==> config.mk <==
export PLATFORM = ihp-sg13g2
export DESIGN_NAME = exec_unit
export DESIGN_NICKNAME = d
export VERILOG_FILES = /design/src/rtl/exec_unit.sv
export SDC_FILE = /design/constraint.sdc
export NUM_CORES = 1
export LEC_CHECK = 0
export BUFFER_PORTS_ARGS = -buffer_cell sg13g2_buf_2
export CAP_MARGIN = 20
export CELL_PAD_IN_SITES_DETAIL_PLACEMENT = 1
export CELL_PAD_IN_SITES_GLOBAL_PLACEMENT = 1
export CORE_MARGIN = 24
export CORE_UTILIZATION = 48
export CTS_BUF_LIST = sg13g2_buf_4
export DETAILED_ROUTE_END_ITERATION = 10
export PLACE_DENSITY = 0.94
export RECOVER_POWER = 25
export SETUP_SLACK_MARGIN = 0.2
export SLEW_MARGIN = 20
export SYNTH_ARGS = -nofsm -noshare
export SYNTH_HDL_FRONTEND = slang
export SYNTH_SLANG_ARGS = --single-unit
==> constraint.sdc <==
create_clock -name clk -period 2.5 [get_ports clk]
set_clock_uncertainty 0.05 [all_clocks]
set_input_delay 0.25 -clock clk [delete_from_list [all_inputs] [get_ports clk]]
set_output_delay 0.25 -clock clk [all_outputs]
set_load 0.01 [all_outputs]
==> src/rtl/exec_unit.sv <==
// exec_unit: multi-cycle ALU/shift/multiply execute stage feeding an 8x16 register file.
// Define EXEC_FAST_SHIFT_EN to replace the iterative shifter with a one-cycle barrel shifter.
module exec_unit #(
    parameter int WIDTH = 16,
    parameter int SEL_W = 3
) (
    input  logic             clk,
    input  logic             rst,
    input  logic             start,
    input  logic [2:0]       op,
    input  logic [WIDTH-1:0] opA,
    input  logic [WIDTH-1:0] opB,
    input  logic [SEL_W-1:0] destSel,
    output logic             busy,
    output logic [SEL_W-1:0] wbSel,
    output logic [WIDTH-1:0] wbData,
    output logic             wbLoad,
    output logic             zero,
    output logic             carry
);

    localparam int CNT_W = $clog2(WIDTH);

    typedef enum logic [1:0] {
        S_IDLE = 2'd0,
        S_EXEC = 2'd1,
        S_WB   = 2'd2
    } state_e;

    typedef enum logic [2:0] {
        OP_ADD = 3'b000,
        OP_SUB = 3'b001,
        OP_AND = 3'b010,
        OP_OR  = 3'b011,
        OP_XOR = 3'b100,
        OP_SHL = 3'b101,
        OP_SHR = 3'b110,
        OP_MUL = 3'b111
    } op_e;

    state_e             state_q, state_d;
    op_e                op_q, op_d;
    logic [WIDTH-1:0]   a_q, a_d;
    logic [WIDTH-1:0]   b_q, b_d;
    logic [CNT_W-1:0]   cnt_q, cnt_d;
    logic [2*WIDTH-1:0] acc_q, acc_d;
    logic [SEL_W-1:0]   sel_q, sel_d;
    logic [SEL_W-1:0]   wb_sel_q, wb_sel_d;
    logic [WIDTH-1:0]   wb_data_q, wb_data_d;
    logic               wb_load_q, wb_load_d;
    logic               zero_q, zero_d;
    logic               carry_q, carry_d;
    logic               busy_q, busy_d;
`ifndef EXEC_FAST_SHIFT_EN
    logic               carry_int_q, carry_int_d;
`endif

    logic [WIDTH-1:0]   res;
    logic               res_c;
    logic               done;
    logic [WIDTH:0]     sum;
    logic [2*WIDTH-1:0] prod;
    logic [CNT_W-1:0]   k_in;

    assign k_in = opB[CNT_W-1:0];

    // Next-state, datapath step and write-back register updates.
    always_comb begin
        state_d   = state_q;
        op_d      = op_q;
        a_d       = a_q;
        b_d       = b_q;
        cnt_d     = cnt_q;
        acc_d     = acc_q;
        sel_d     = sel_q;
        wb_sel_d  = wb_sel_q;
        wb_data_d = wb_data_q;
        zero_d    = zero_q;
        carry_d   = carry_q;
`ifndef EXEC_FAST_SHIFT_EN
        carry_int_d = carry_int_q;
`endif
        res  = '0;
        res_c = 1'b0;
        done = 1'b0;
        sum  = '0;
        prod = '0;

        unique case (state_q)
            S_IDLE: begin
                if (start) begin
                    state_d = S_EXEC;
                    op_d    = op_e'(op);
                    a_d     = opA;
                    b_d     = opB;
                    sel_d   = destSel;
                    acc_d   = {{WIDTH{1'b0}}, opB};
`ifndef EXEC_FAST_SHIFT_EN
                    carry_int_d = 1'b0;
`endif
                    if (op_e'(op) == OP_MUL) begin
                        cnt_d = CNT_W'(WIDTH - 1);
`ifndef EXEC_FAST_SHIFT_EN
                    end else if (op_e'(op) == OP_SHL || op_e'(op) == OP_SHR) begin
                        cnt_d = k_in;
`endif
                    end else begin
                        cnt_d = '0;
                    end
                end
            end
            S_EXEC: begin
                unique case (op_q)
                    OP_ADD: begin
                        {res_c, res} = {1'b0, a_q} + {1'b0, b_q};
                        done = 1'b1;
                    end
                    OP_SUB: begin
                        {res_c, res} = {1'b0, a_q} - {1'b0, b_q};
                        done = 1'b1;
                    end
                    OP_AND: begin
                        res  = a_q & b_q;
                        done = 1'b1;
                    end
                    OP_OR: begin
                        res  = a_q | b_q;
                        done = 1'b1;
                    end
                    OP_XOR: begin
                        res  = a_q ^ b_q;
                        done = 1'b1;
                    end
                    OP_SHL, OP_SHR: begin
`ifdef EXEC_FAST_SHIFT_EN
                        // Extra guard bit catches the last bit shifted out.
                        if (op_q == OP_SHL) begin
                            {res_c, res} = {1'b0, a_q} << b_q[CNT_W-1:0];
                        end else begin
                            {res, res_c} = {a_q, 1'b0} >> b_q[CNT_W-1:0];
                        end
                        done = 1'b1;
`else
                        if (cnt_q == '0) begin
                            res   = a_q;
                            res_c = carry_int_q;
                            done  = 1'b1;
                        end else begin
                            if (op_q == OP_SHL) begin
                                carry_int_d = a_q[WIDTH-1];
                                a_d = a_q << 1;
                            end else begin
                                carry_int_d = a_q[0];
                                a_d = a_q >> 1;
                            end
                            cnt_d = cnt_q - 1'b1;
                        end
`endif
                    end
                    OP_MUL: begin
                        // Right-shifting product: multiplier sits in the low half.
                        sum = {1'b0, acc_q[2*WIDTH-1:WIDTH]}
                            + (acc_q[0] ? {1'b0, a_q} : {(WIDTH+1){1'b0}});
                        prod  = {sum, acc_q[WIDTH-1:1]};
                        acc_d = prod;
                        if (cnt_q == '0) begin
                            res   = prod[WIDTH-1:0];
                            res_c = |prod[2*WIDTH-1:WIDTH];
                            done  = 1'b1;
                        end else begin
                            cnt_d = cnt_q - 1'b1;
                        end
                    end
                    default: done = 1'b1;
                endcase
                if (done) begin
                    state_d   = S_WB;
                    wb_sel_d  = sel_q;
                    wb_data_d = res;
                    zero_d    = (res == '0);
                    carry_d   = res_c;
                end
            end
            S_WB:    state_d = S_IDLE;
            default: state_d = S_IDLE;
        endcase

        wb_load_d = (state_d == S_WB);
        busy_d    = (state_d != S_IDLE);
    end

    // State and datapath registers with synchronous reset.
    always_ff @(posedge clk) begin
        if (rst) begin
            state_q   <= S_IDLE;
            op_q      <= OP_ADD;
            a_q       <= '0;
            b_q       <= '0;
            cnt_q     <= '0;
            acc_q     <= '0;
            sel_q     <= '0;
            wb_sel_q  <= '0;
            wb_data_q <= '0;
            wb_load_q <= 1'b0;
            zero_q    <= 1'b0;
            carry_q   <= 1'b0;
            busy_q    <= 1'b0;
`ifndef EXEC_FAST_SHIFT_EN
            carry_int_q <= 1'b0;
`endif
        end else begin
            state_q   <= state_d;
            op_q      <= op_d;
            a_q       <= a_d;
            b_q       <= b_d;
            cnt_q     <= cnt_d;
            acc_q     <= acc_d;
            sel_q     <= sel_d;
            wb_sel_q  <= wb_sel_d;
            wb_data_q <= wb_data_d;
            wb_load_q <= wb_load_d;
            zero_q    <= zero_d;
            carry_q   <= carry_d;
            busy_q    <= busy_d;
`ifndef EXEC_FAST_SHIFT_EN
            carry_int_q <= carry_int_d;
`endif
        end
    end

    assign busy   = busy_q;
    assign wbSel  = wb_sel_q;
    assign wbData = wb_data_q;
    assign wbLoad = wb_load_q;
    assign zero   = zero_q;
    assign carry  = carry_q;

endmodule

==> ihp-sg13g2_excerpts/config.mk <==
# Excerpt of ihp-sg13g2/config.mk
# A value set with ?= is a default, which the design's own settings replace.
export DONT_USE_CELLS += \
sg13g2_lgcp_1 \
sg13g2_sighold \
sg13g2_slgcp_1 \
sg13g2_dfrbp_2
export CORE_MARGIN ?= 17.5
export PLACE_DENSITY ?= 0.65
export MIN_ROUTING_LAYER    ?= Metal2
export MAX_ROUTING_LAYER    ?= Metal5
==> ihp-sg13g2_excerpts/tech.lef <==
# Excerpt of ihp-sg13g2/lef/sg13g2_tech.lef
LAYER Metal1
  TYPE ROUTING ;
  DIRECTION HORIZONTAL ;
  PITCH 0.42 ;
  WIDTH 0.16 ;
END Metal1
LAYER Metal2
  TYPE ROUTING ;
  DIRECTION VERTICAL ;
  PITCH 0.48 ;
  WIDTH 0.20 ;
END Metal2
LAYER Metal3
  TYPE ROUTING ;
  DIRECTION HORIZONTAL ;
  PITCH 0.42 ;
  WIDTH 0.20 ;
END Metal3
LAYER Metal4
  TYPE ROUTING ;
  DIRECTION VERTICAL ;
  PITCH 0.48 ;
  WIDTH 0.20 ;
END Metal4
LAYER Metal5
  TYPE ROUTING ;
  DIRECTION HORIZONTAL ;
  PITCH 0.42 ;
  WIDTH 0.20 ;
END Metal5
# Excerpt of ihp-sg13g2/lef/sg13g2_stdcell.lef
SITE CoreSite
  CLASS CORE ;
  SIZE 0.48 BY 3.78 ;
END CoreSite
==> ihp-sg13g2_excerpts/setRC.tcl <==
# Excerpt of ihp-sg13g2/setRC.tcl
# kohm/um and pF/um, for estimates until the routed wires are extracted.
set_layer_rc -layer Metal2 -resistance 2.53519E-03 -capacitance 1.69121E-04
set_layer_rc -layer Metal3 -resistance 1.54329E-03 -capacitance 1.82832E-04
set_layer_rc -layer Metal4 -resistance 6.31424E-04 -capacitance 1.66454E-04
set_layer_rc -layer Metal5 -resistance 6.84051E-04 -capacitance 8.57431E-05
set_wire_rc -signal -resistance 2.07259E-03 -capacitance 1.73072E-04
set_wire_rc -clock -resistance 2.48603E-03 -capacitance 1.44812E-04
==> ihp-sg13g2_excerpts/cells.lib <==
/* An excerpt, not the whole library; the values are those that the flow read. Cells: for some kinds
   of gate, the type with the most total area after synthesis of run 1. Some cells of the worst
   setup path after layout of run 1 are included. Delay tables are given for some arcs of that path.
   Further tables are examples, with their first few index points only. Other cells, attributes and
   tables are omitted. */
/* ihp-sg13g2/lib/sg13g2_stdcell_typ_1p20V_25C.lib */
library (sg13g2_stdcell_typ_1p20V_25C) {
  delay_model : table_lookup;
  capacitive_load_unit (1,pf);
  leakage_power_unit : "1pW";
  time_unit : "1ns";
  voltage_unit : "1V";
  nom_temperature : 25;
  nom_voltage : 1.2;
  operating_conditions (sg13g2_stdcell_typ_1p20V_25C) {
    process : 1;
    temperature : 25;
    voltage : 1.2;
  }
  lu_table_template (TIMING_DELAY_7x7ds1) {
    variable_1 : input_net_transition;
    variable_2 : total_output_net_capacitance;
  }
  power_lut_template (passive_POWER_7x1ds1) {
    variable_1 : input_transition_time;
  }
  cell (sg13g2_a21oi_1) {
    area : 9.072;
    cell_leakage_power : 114.477;
    pin (Y) {
      direction : "output";
      function : "!((A1*A2)+B1)";
    }
    pin (A1) {
      direction : "input";
      capacitance : 0.00301392;
      rise_capacitance : 0.00298592;
      fall_capacitance : 0.00304192;
    }
    pin (A2) {
      direction : "input";
      capacitance : 0.00304949;
      rise_capacitance : 0.00309582;
      fall_capacitance : 0.00300316;
    }
    pin (B1) {
      direction : "input";
      capacitance : 0.00287829;
      rise_capacitance : 0.0029488;
      fall_capacitance : 0.00280779;
    }
  }
  cell (sg13g2_and4_1) {
    area : 14.5152;
    pin (X) {
      direction : "output";
      function : "(A*B*C*D)";
      timing () {
        related_pin : "A";
        timing_sense : positive_unate;
        timing_type : combinational;
        cell_rise (TIMING_DELAY_7x7ds1) {
          index_1 ("0.0186, 0.0966, 0.174, 0.3294, 0.6408, 1.263, 2.5074");
          index_2 ("0.001, 0.0234, 0.039, 0.0648, 0.108, 0.18, 0.3");
          values ( \
            "0.113783, 0.19665, 0.242218, 0.314731, 0.434768, 0.634549, 0.966897", \
            "0.14386, 0.227413, 0.2729, 0.345443, 0.465448, 0.665044, 0.997441", \
            "0.168425, 0.252895, 0.298685, 0.371451, 0.491633, 0.691146, 1.02355", \
            "0.205512, 0.291996, 0.338017, 0.410977, 0.531537, 0.730977, 1.06367", \
            "0.258575, 0.351427, 0.397371, 0.469836, 0.589715, 0.788515, 1.12142", \
            "0.332953, 0.439785, 0.486001, 0.559043, 0.678693, 0.87797, 1.20978", \
            "0.438103, 0.566954, 0.618976, 0.693217, 0.813993, 1.01386, 1.3455" \
          );
        }
      }
    }
    pin (A) {
      direction : "input";
      capacitance : 0.00236977;
      rise_capacitance : 0.0023564;
      fall_capacitance : 0.00238314;
    }
    pin (B) {
      direction : "input";
      capacitance : 0.00249579;
      rise_capacitance : 0.00253026;
      fall_capacitance : 0.00246131;
    }
    pin (C) {
      direction : "input";
      capacitance : 0.00249119;
      rise_capacitance : 0.00253497;
      fall_capacitance : 0.00244741;
    }
    pin (D) {
      direction : "input";
      capacitance : 0.00249915;
      rise_capacitance : 0.00255237;
      fall_capacitance : 0.00244592;
    }
  }
  cell (sg13g2_dfrbpq_1) {
    area : 48.9888;
    cell_leakage_power : 510.516;
    pin (Q) {
      direction : "output";
      function : "IQ";
    }
    pin (CLK) {
      direction : "input";
      capacitance : 0.00276968;
      rise_capacitance : 0.00296935;
      fall_capacitance : 0.00253673;
      internal_power () {
        rise_power (passive_POWER_7x1ds1) {
          index_1 ("0.0186, 0.0966");
          values ( \
            "0.0110468, 0.0106605" \
          );
        }
      }
    }
    pin (D) {
      direction : "input";
      capacitance : 0.00141962;
      rise_capacitance : 0.00140953;
      fall_capacitance : 0.00142972;
    }
    pin (RESET_B) {
      direction : "input";
      capacitance : 0.00508666;
      rise_capacitance : 0.00509659;
      fall_capacitance : 0.00507838;
    }
    ff (IQ,IQN) {
      clear : "RESET_B'";
      clocked_on : "CLK";
      next_state : "D";
    }
  }
  cell (sg13g2_dfrbpq_2) {
    area : 50.8032;
    pin (Q) {
      direction : "output";
      function : "IQ";
      timing () {
        related_pin : "CLK";
        timing_sense : non_unate;
        timing_type : rising_edge;
        cell_fall (TIMING_DELAY_7x7ds1) {
          index_1 ("0.0186, 0.0966, 0.174, 0.3294, 0.6408, 1.263, 2.5074");
          index_2 ("0.001, 0.0468, 0.078, 0.1296, 0.216, 0.36, 0.6");
          values ( \
            "0.166796, 0.229169, 0.264228, 0.321604, 0.417295, 0.576601, 0.841756", \
            "0.204373, 0.266674, 0.301771, 0.359087, 0.454836, 0.614001, 0.879566", \
            "0.229688, 0.291984, 0.327085, 0.384473, 0.480137, 0.639458, 0.904642", \
            "0.266348, 0.328652, 0.363775, 0.42114, 0.516847, 0.676008, 0.941281", \
            "0.317347, 0.379652, 0.414753, 0.472102, 0.567793, 0.727, 0.992259", \
            "0.386113, 0.448498, 0.483598, 0.540978, 0.636648, 0.795895, 1.06114", \
            "0.47277, 0.535037, 0.570129, 0.627507, 0.723248, 0.882508, 1.14765" \
          );
        }
      }
    }
    pin (CLK) {
      direction : "input";
      capacitance : 0.00277906;
      rise_capacitance : 0.00297907;
      fall_capacitance : 0.00254571;
    }
    pin (D) {
      direction : "input";
      capacitance : 0.00142328;
      rise_capacitance : 0.00141333;
      fall_capacitance : 0.00143324;
    }
    pin (RESET_B) {
      direction : "input";
      capacitance : 0.00513072;
      rise_capacitance : 0.00514108;
      fall_capacitance : 0.00512209;
    }
    ff (IQ,IQN) {
      clear : "RESET_B'";
      clocked_on : "CLK";
      next_state : "D";
    }
  }
  cell (sg13g2_nand2_1) {
    area : 7.2576;
    cell_leakage_power : 81.2456;
    pin (Y) {
      direction : "output";
      function : "!(A*B)";
    }
    pin (A) {
      direction : "input";
      capacitance : 0.00288593;
      rise_capacitance : 0.00292764;
      fall_capacitance : 0.00284422;
    }
    pin (B) {
      direction : "input";
      capacitance : 0.00297812;
      rise_capacitance : 0.00309603;
      fall_capacitance : 0.0028602;
    }
  }
  cell (sg13g2_nand4_1) {
    area : 10.8864;
    pin (Y) {
      direction : "output";
      function : "!(A*B*C*D)";
      timing () {
        related_pin : "C";
        timing_sense : negative_unate;
        timing_type : combinational;
        cell_fall (TIMING_DELAY_7x7ds1) {
          index_1 ("0.0186, 0.0966, 0.174, 0.3294, 0.6408, 1.263, 2.5074");
          index_2 ("0.001, 0.0234, 0.039, 0.0648, 0.108, 0.18, 0.3");
          values ( \
            "0.0791897, 0.257114, 0.379621, 0.581898, 0.920276, 1.48483, 2.42468", \
            "0.10484, 0.287102, 0.410026, 0.612881, 0.951772, 1.51633, 2.45636", \
            "0.122763, 0.31317, 0.436788, 0.639716, 0.978718, 1.5433, 2.48382", \
            "0.149237, 0.359991, 0.487556, 0.692292, 1.03187, 1.59691, 2.53813", \
            "0.184844, 0.43981, 0.57861, 0.793643, 1.13878, 1.70466, 2.64554", \
            "0.231357, 0.56474, 0.728882, 0.968928, 1.3381, 1.91894, 2.86522", \
            "0.305536, 0.750595, 0.96008, 1.24848, 1.67121, 2.30329, 3.28792" \
          );
        }
      }
    }
    pin (A) {
      direction : "input";
      capacitance : 0.00287103;
      rise_capacitance : 0.00290247;
      fall_capacitance : 0.00283958;
    }
    pin (B) {
      direction : "input";
      capacitance : 0.00301034;
      rise_capacitance : 0.00310698;
      fall_capacitance : 0.00291369;
    }
    pin (C) {
      direction : "input";
      capacitance : 0.00302907;
      rise_capacitance : 0.00313842;
      fall_capacitance : 0.00291972;
    }
    pin (D) {
      direction : "input";
      capacitance : 0.00299934;
      rise_capacitance : 0.00312127;
      fall_capacitance : 0.00287742;
    }
  }
  cell (sg13g2_nor2_1) {
    area : 7.2576;
    cell_leakage_power : 82.9235;
    pin (Y) {
      direction : "output";
      function : "!(A+B)";
    }
    pin (A) {
      direction : "input";
      capacitance : 0.00304068;
      rise_capacitance : 0.00301218;
      fall_capacitance : 0.00306918;
    }
    pin (B) {
      direction : "input";
      capacitance : 0.00291906;
      rise_capacitance : 0.00299277;
      fall_capacitance : 0.00284534;
    }
  }
  cell (sg13g2_o21ai_1) {
    area : 9.072;
    cell_leakage_power : 126.64;
    pin (Y) {
      direction : "output";
      function : "!((A1+A2)*B1)";
    }
    pin (A1) {
      direction : "input";
      capacitance : 0.00337155;
      rise_capacitance : 0.00346418;
      fall_capacitance : 0.00327892;
    }
    pin (A2) {
      direction : "input";
      capacitance : 0.0033406;
      rise_capacitance : 0.00352754;
      fall_capacitance : 0.00315366;
    }
    pin (B1) {
      direction : "input";
      capacitance : 0.00320963;
      rise_capacitance : 0.00329962;
      fall_capacitance : 0.00311964;
    }
  }
}
---- Word level (Yosys, flattened, before mapping) ----
Cells that the tools add are included.
operators by class
  add/sub/neg operators ................... 4
  equality and inequality tests ........... 17
  multiplexer cells ....................... 33
  bitwise logic cells ..................... 3
  reduce and logical (&&, ||, !) cells .... 16
operators by type and width
  operator            number
  $mux 16             8
  $pmux 16 s7         1
  $mux 32             2
  $pmux 32 s2         1
  $add 16x16->17      2
  $pmux 16 s2         1
  $eq 3x3->1 const B  7
  $mux 4              5
  $sub 16x16->17      1
  $and 16x16->16      1
  $logic_not 16->1    1
  $or 16x16->16       1
  $reduce_or 16->1    1
  $xor 16x16->16      1
  $ne 2x2->1 const B  5
  $mux 1              8
  $pmux 4 s2          1
  $reduce_and 4->1    2
  $eq 3x2->1 const B  2
  $reduce_or 5->1     1
  $logic_not 4->1     1
  $mux 2              2
  $pmux 1 s2          2
  $pmux 1 s4          1
  13 further kinds    15
storage, ports and cells
  register bits after elaboration ......... 100
  output and inout port bits .............. 23
  logic and storage cells ................. 87

---- Depth between registers and ports, before layout ----
Gate-level depths: netlist of run 1.
  depth after elaboration ................. 7
  gate-level depth with buffers ........... 14
  mapped depth without buffers ............ 11

---- Least setup slack after synthesis of run 1 ----
Ideal clock, no wire load.
  path type ............................... reg-to-reg
  from .................................... register b_q[1]
  to ...................................... register zero_q, in the netlist zero
  setup time .............................. 0.129 ns
  arrival time ............................ 1.905 ns
  data required time ...................... 2.321 ns
  slack ................................... 0.415 ns
  cell stages (with the launch flop) ...... 13
  path buffers ............................ 1
  period minus slack after synthesis ...... 2.085 ns
  cell sequence ........................... dfrbpq_1 buf_16 nand2b_2 a221oi_1 o21ai_1 a221oi_1 a21oi_2 nor2_1 mux2_1 a221oi_1 and4_1 nand4_1 o21ai_1
on the way
  longest elaborated chain between the ends .. 4
ends and longest elaborated chain
  element                                 line  source
  start, declared                         44    logic [WIDTH-1:0] b_q, b_d;
  start signal, assigned                  198   b_q <= '0;
  start signal, assigned                  215   b_q <= b_d;
  $sub 16x16->17 (tied with other cells)  119   {res_c, res} = {1'b0, a_q} - {1'b0, b_q};
  $pmux 16 s7 (*)                         113   unique case (op_q)
  $mux 16 (*)                             89    unique case (state_q)
  $logic_not 16->1 (*)                    180   zero_d = (res == '0);
  end signal, assigned                    222   zero_q <= zero_d;
  end, declared                           51    logic zero_q, zero_d;
Every way passes the cells marked *; elsewhere a longest branch is shown, timed or not. The select of a mux whose other input is x is not followed.
A chain may end at the register's enable or synchronous reset.

---- Worst setup path after layout of run 1 ----
Ends and elaborated chain as after synthesis.

---- The excerpt's cells in the synthesized netlist of run 1 ----
instances and area
  cell              number  area of all instances (µm²)
  dfrbpq_1          99      4849.9
  a21oi_1           146     1324.5
  nor2_1            181     1313.6
  nand2_1           166     1204.8
  o21ai_1           125     1134.0
  nand4_1           19      206.8
  and4_1            8       116.1
  other types (30)  560     5637.4
  total             1304    15787.2

---- Cell delays on the worst setup path of the routed design of run 1 ----
Extracted parasitics: loads include the wires, and delays are computed at the effective capacitance, not at the whole load.
launch
  path type ............................... reg-to-reg
  clock arrival at the launching flip-flop .. 0.3060 ns
arc by arc
  cell      timing arc  edge in and out  wire delay to the input (ns)  slew at the input (ns)  output load (pF)  arc delay (ns)
  dfrbpq_2  CLK -> Q    rise -> fall     0.0000                        0.0502                  0.0272            0.2174
  nand2b_2  A_N -> Y    fall -> fall     0.0004                        0.0541                  0.0134            0.1298
  a221oi_1  B2 -> Y     fall -> rise     0.0001                        0.0610                  0.0100            0.2034
  o21ai_1   A1 -> Y     rise -> fall     0.0001                        0.1870                  0.0238            0.2119
  a221oi_1  A1 -> Y     fall -> rise     0.0002                        0.1648                  0.0081            0.2174
  buf_2     A -> X      rise -> rise     0.0001                        0.1659                  0.0220            0.1483
  a21oi_2   A2 -> Y     rise -> fall     0.0002                        0.0586                  0.0183            0.0935
  nor2_1    A -> Y      fall -> rise     0.0002                        0.0877                  0.0101            0.1187
  mux2_1    S -> X      rise -> fall     0.0001                        0.1068                  0.0066            0.1911
  a221oi_1  B2 -> Y     fall -> rise     0.0001                        0.0446                  0.0116            0.2115
  and4_1    A -> X      rise -> rise     0.0002                        0.2050                  0.0046            0.1893
  nand4_1   C -> Y      rise -> fall     0.0000                        0.0477                  0.0048            0.1192
  o21ai_1   A2 -> Y     fall -> rise     0.0000                        0.1118                  0.0023            0.1020
end of the path
  arrival time ............................ 2.4614 ns
  data required time ...................... 2.6367 ns
  slack ................................... 0.1752 ns

==> results of run 1 <==
==> flip-flops by register name, summed over array words and instances (netlist names), 2 cells and up <==
register / cells
acc_q: 32
a_q: 16
b_q: 16
wbData: 16
cnt_q: 4
op_q: 3
sel_q: 3
wbSel: 3
state_q: 2
==> final cells by class <==
class                   instances  area (sq um)  share of cell area
repair buffers                241          1891              0.1072
inverters                      42         228.6             0.01296
tie cells                      99         718.5             0.04074
flip-flops and latches         99          4870              0.2761
clock buffers                  17         246.8             0.01399
multi-input cells            1023          9611              0.5450
clock inverters                13         70.76            0.004012
==> per-layer routing <==
layer | GRT usage | vias to the layer above | wire, um
Metal3 | 0.1651 | 784 | 19460
Metal5 | 0 | - | 201
Metal2 | 0.2859 | 5082 | 23580
Metal4 | 0.004618 | 41 | 5204
Metal1 | - | 4893 | -
==> cells by family (layout without fill, tap and decap cells) <==
family,after synthesis,count (layout)
buf+inv,181,313
other cells,1,99
flops,99,99
mux,10,10
xor+xnor,44,44
compound gates,361,361
simple gates,608,608
==> per-stage QoR <==
stage / total power, mW / worst slack (ns) / std cells / utilization / area, sq um
finish: 4.033 / 0.1752 / 1534 / 0.5486 / 17640
global route: 4.195 / 0.09225 / 1534 / 0.5486 / 17640
CTS: 3.944 / 0.1968 / 1501 / 0.5378 / 17290
detailed placement: 3.291 / 0.08554 / 1465 / 0.5263 / 16920
global placement: 3.249 / 0.2378 / 1465 / 0.5263 / 16920
floorplan: 3.002 / 0.4154 / 1402 / - / 16500
==> path summary, 6_finish.rpt <==
path | from | endpoint | slack, ns | depth (start not counted)
max | b_q[1] | zero | 0.18 | 12
min | destSel[2] | sel_q[2] | 0.05 | 3
max reg2reg | b_q[1] | zero | 0.18 | 12
min reg2reg | wbSel[1] | wbSel[1] | 0.25 | 2
==> power by group through the flow <==
stage / clock [mW] / sequential [mW] / combinational, mW
after floorplan: 0 / 2.32 / 0.686
after global placement: 0 / 2.36 / 0.890
after detailed placement: 0 / 2.36 / 0.926
after CTS: 0.674 / 2.33 / 0.940
after global routing: 0.746 / 2.34 / 1.11
final: 0.674 / 2.34 / 1.02
==> worst min-delay path, stage by stage <==
cell and delay (ns):
buf_2 0.06, nand2_1 0.03, a21oi_1 0.05
==> cell usage in the layout, fill, tap and decap left out, types with 5 or more instances in the layout <==
| master | count |
|---|---|
| xnor2_1 | 31 |
| mux2_1 | 10 |
| nor4_1 | 7 |
| nand3b_1 | 9 |
| and3_1 | 10 |
| xor2_1 | 13 |
| nor2b_1 | 20 |
| nor2_1 | 181 |
| a22oi_1 | 46 |
| buf_4 | 22 |
| nand4_1 | 19 |
| buf_1 | 178 |
| a221oi_1 | 31 |
| a21oi_1 | 144 |
| a21o_1 | 10 |
| o21ai_1 | 125 |
| nand2_1 | 166 |
| inv_1 | 55 |
| or2_1 | 14 |
| nand2b_1 | 26 |
| dfrbpq_1 | 88 |
| tiehi | 99 |
| nor4_2 | 5 |
| dfrbpq_2 | 11 |
| buf_2 | 58 |
| nor3_1 | 58 |
| and4_1 | 7 |
| and2_1 | 29 |
| nand3_1 | 36 |
==> repair_timing <==
item                       4_1_cts  5_1_grt
setup buffers                    6       33
gates resized for setup          1       33
pin swaps                        8       28
setup endpoints to repair        2        9
==> flow_summary.yaml, run 1 <==
worst_setup_path:
  worstPathArrival_ns: 2.46
  slowest_stage: "dfrbpq_2"
  path_common_cell: "a221oi_1"
  cpLargestDelayFamily: "compound AO/OA/AOI/OAI gates"
  cpPeakStageDelay_ns: 0.22
  endpoint_kind: "flip-flop"
  cp_cell_sequence: "nand2b_2, a221oi_1, o21ai_1, a221oi_1, buf_2, a21oi_2, nor2_1, mux2_1, a221oi_1, and4_1, nand4_1, o21ai_1"
  crit_path_max_fanout: 7
  cp_num_buf_inv: 1
  cp.required_ns: 2.64
  worstSetupPathType: "reg -> reg"
  cp-start-kind: "flip-flop"
sta:
  fin_crit_sh: 0.9299
  fin_tns_setup_ns: 0
  fin_hold_ws_ns: 0.05180
  timing.fmax_ghz: 0.4301
  drv_fanout: 1
  maxSlewViolCount: 0
  hold_violations: 0
  fin_crit_ns: 2.325
  slew_headroom: 0.8478
  setup-violations-final: 0
  worst_pin_slew_ns: 0.3816
  grt_setup_unrepaired: "true"
layout:
  fin_nets: 1564
  nFillCells: 2523
  area_growth_pct: 11.70
  drive_gt1_frac: 0.07432
  num_antenna_cells: 0
run_status:
  violations: "max-fanout violations"
  status: "finished with violations"
logic_synthesis:
  yosys-top-cells-area: "dfrbpq_1, a21oi_1, nor2_1"
  ys_seq_elements: 99
  mappedNetlistArea_sq_um: 15790
  ys.flop_type: "dfrbpq_1"
  synth_area_per_cell_sq_um: 12.11
  yosysMostFrequentCell: "nor2_1"
  ys_seq_area_frac: 0.3072
  yosysWarningCount: 1
  synth_comb_area_leader: "simple AND/OR/NAND/NOR gates"
  yosys.area_share.xor_xnor: 0.04045
  synth_common_cells: "nor2_1, nand2_1, a21oi_1, o21ai_1, buf_1"
  yosys.area_share.simple: 0.3246
  yosysTopAreaCell: "dfrbpq_1"
  synth-compound-area-share: 0.2265
  synth.mux.area_fraction: 0.01149
  synthDistinctLibCells: 37
  postSynthCellCount: 1304
  yosysTopAreaCellShare: 0.3072
clock_tree:
  clk_pin_slew_ns: 0.06
  clkLatencyLatePin_ns: 0.32
  cts_tree: "done"
  cts_inserted_buffers: 17
  postCtsHoldBufs: 0
  clock_path_buffers: 2
  clockRootBuffer: "buf_4"
  h-tree-depth: 4
  cts_sinks: 99
floorplanning:
  core_sq_um: 32150
  num_rows: 47
  taps: 0
  die_h_um: 229.4
  die_w_um: 229.4
  start_util: 0.4911
  boundaryPins: 64
  dieArea_sq_um: 52610
routing:
  num_vias: 10800
  ant_nets: 0
  drt_iter0_markers: 935
  first_pass_iters: 5
  drc: 0
  wirelength_um: 48440
  via_per_inst: 7.040
  wl_per_cell_um: 31.58
pwr:
  powerDensity_nw_per_um2: 228.7
  internal-power_mw: 2.868
  p_leak_nw: 775.3
  seq_power_share: 0.579
  netSwitchingPower_mw: 1.164
  ir_drop_v: 0.006200
  power.share.clock: 0.167
  comb_power_share: 0.253
  switching_share: 0.2887
global_routing:
  antenna_found_initial: 0
  grt_pass1_wl_um: 68100
  track_usage: 0.1105
  grt_start_max_net_pins: 17
  grt_pass1_vias: 9979
  grt-ovfl-total: 0
placement:
  dp_hpwl_um: 35310
  place.gp.congestion: 0.5189
  io_buffer_count: 63
flow_run:
  max_cap_violations: 0
worst_hold_path:
  hold_path.class: "in -> reg"
(Power assumes the default switching activity.)
==> run 2: changes to the inputs <==
- CELL_PAD_IN_SITES_DETAIL_PLACEMENT: 1 -> unset
- CELL_PAD_IN_SITES_GLOBAL_PLACEMENT: 1 -> unset
- CORE_UTILIZATION: 48 -> 55
- PLACE_DENSITY: 0.94 -> 0.84
- REMOVE_ABC_BUFFERS: unset -> 1
==> flow_summary.yaml, run 2 (same netlist as run 1, synthesis figures left out) <==
clock_tree:
  clockRootBuffer: "buf_4"
  cts_tree: "done"
  clk_pin_slew_ns: 0.07
  cts_sinks: 99
  clkLatencyLatePin_ns: 0.32
  cts_inserted_buffers: 17
  clock_path_buffers: 2
  postCtsHoldBufs: 0
  h-tree-depth: 4
worst_setup_path:
  crit_path_max_fanout: 8
  cp.required_ns: 2.64
  crit-reg2reg-launch: "acc_q[0]"
  worstSetupPathType: "reg -> reg"
  endpoint_kind: "flip-flop"
  cp-startpoint: "acc_q[0]"
  endpoint: "carry"
  cp-start-kind: "flip-flop"
  rr_endpoint: "carry"
  ff2ff_setup_slack_ns: 0.25
  r2r_cells: 13
  worstPathArrival_ns: 2.39
sta:
  drv_fanout: 1
  timing.fmax_ghz: 0.4454
  fin_hold_ws_ns: 0.05865
  setup-violations-final: 0
  hold_violations: 0
  maxSlewViolCount: 0
  setup_ws_ns: 0.2549
  fin_crit_sh: 0.8980
  grt_setup_unrepaired: "true"
  fin_tns_setup_ns: 0
  worst_pin_slew_ns: 0.3195
  slew_headroom: 0.8726
  fin_crit_ns: 2.245
routing:
  drt_iter0_markers: 797
  num_vias: 9909
  first_pass_iters: 5
  wl_per_cell_um: 25.01
  wirelength_um: 38150
  via_per_inst: 6.498
  ant_nets: 0
  drc: 0
global_routing:
  grt-ovfl-total: 0
  track_usage: 0.1033
  grt_start_max_net_pins: 17
  grt_pass1_wl_um: 58280
  antenna_found_initial: 0
  grt_pass1_vias: 9160
layout:
  area_growth_pct: 11.35
  final_common_cell: "nor2_1"
  layout_common_cells: "nor2_1, buf_1, nand2_1"
  stdcell_count: 1525
  fin_nets: 1555
  drive_gt1_frac: 0.07279
  final_cell_area_sq_um: 17580
  post-route-util: 0.6256
  num_antenna_cells: 0
  top_register: "acc_q"
  largest_register_ffs: 32
  nFillCells: 1576
pwr:
  powerDensity_nw_per_um2: 223.6
  ir_drop_v: 0.009395
  p_leak_nw: 717.0
  p_total_mw: 3.931
floorplanning:
  die_h_um: 217.4
  core_sq_um: 28100
  boundaryPins: 64
  taps: 0
  num_rows: 44
  dieArea_sq_um: 47280
  start_util: 0.5619
  die_w_um: 217.4
run_status:
  status: "finished with violations"
  violations: "max-fanout violations"
placement:
  postPlaceCellArea_sq_um: 16810
  dp_slack_ns: 0.08791
  dp_cells: 1452
  io_buffer_count: 63
  dp_hpwl_um: 30330
  place.gp.congestion: 0.5560
worst_hold_path:
  hold_path.class: "in -> reg"
flow_run:
  max_cap_violations: 0
## run 2: cell count changes in the layout (fill, tap and decap cells not counted), sizes merged
cell	previous run	this run
buf	258	249
## run 2: routing by layer
metal	global-route usage	up-vias	wire length (um)
Metal1	-	4883	-
Metal2	0.2595	4416	17910
Metal3	0.1590	602	16400
Metal4	0.006285	8	3804
Metal5	0	-	31
## run 2: worst min-delay path by stage
stage	endpoint	slack (ns)	cells past startpoint	start
after detailed placement	zero	0.23	2	zero
after CTS	sel_q[1]	0.04	3	destSel[1]
after global placement	wbSel[2]	0.23	2	sel_q[2]
final	sel_q[1]	0.06	3	destSel[1]
after floorplan	wbSel[0]	0.22	2	sel_q[0]
after global routing	sel_q[0]	0.01	3	destSel[0]
## run 2: layout make-up
| type | count | area [sq um] | share of cell area |
|---|---|---|---|
| clock buffer | 17 | 246.8 | 0.01404 |
| clock inverter | 13 | 70.76 | 0.004025 |
| inverter | 42 | 230.4 | 0.01311 |
| multi-input combinational | 1023 | 9607 | 0.5464 |
| sequential | 99 | 4866 | 0.2768 |
| tie | 99 | 718.5 | 0.04087 |
| timing repair buffer | 232 | 1842 | 0.1047 |
## run 2: worst max-delay path: stages (launching register included)
cell	delay, ns
dfrbpq_2	0.22
buf_4	0.10
buf_4	0.10
nand3_1	0.06
nor3_2	0.05
a221oi_1	0.18
and4_2	0.26
nand3_1	0.16
and4_1	0.16
nor4_2	0.12
xnor2_1	0.18
nand4_1	0.24
nor4_2	0.14
o21ai_1	0.09
## run 2: timing repair
action,CTS,global route
pin swaps,10,34
setup buffers,12,31
setup endpoints to repair,2,8
gates resized for setup,3,32
## run 2: report_power, final
part / internal (mW) / switching (mW)
registers: 2.26 / 0.0714
logic: 0.344 / 0.604
clock network: 0.265 / 0.389
total: 2.87 / 1.06
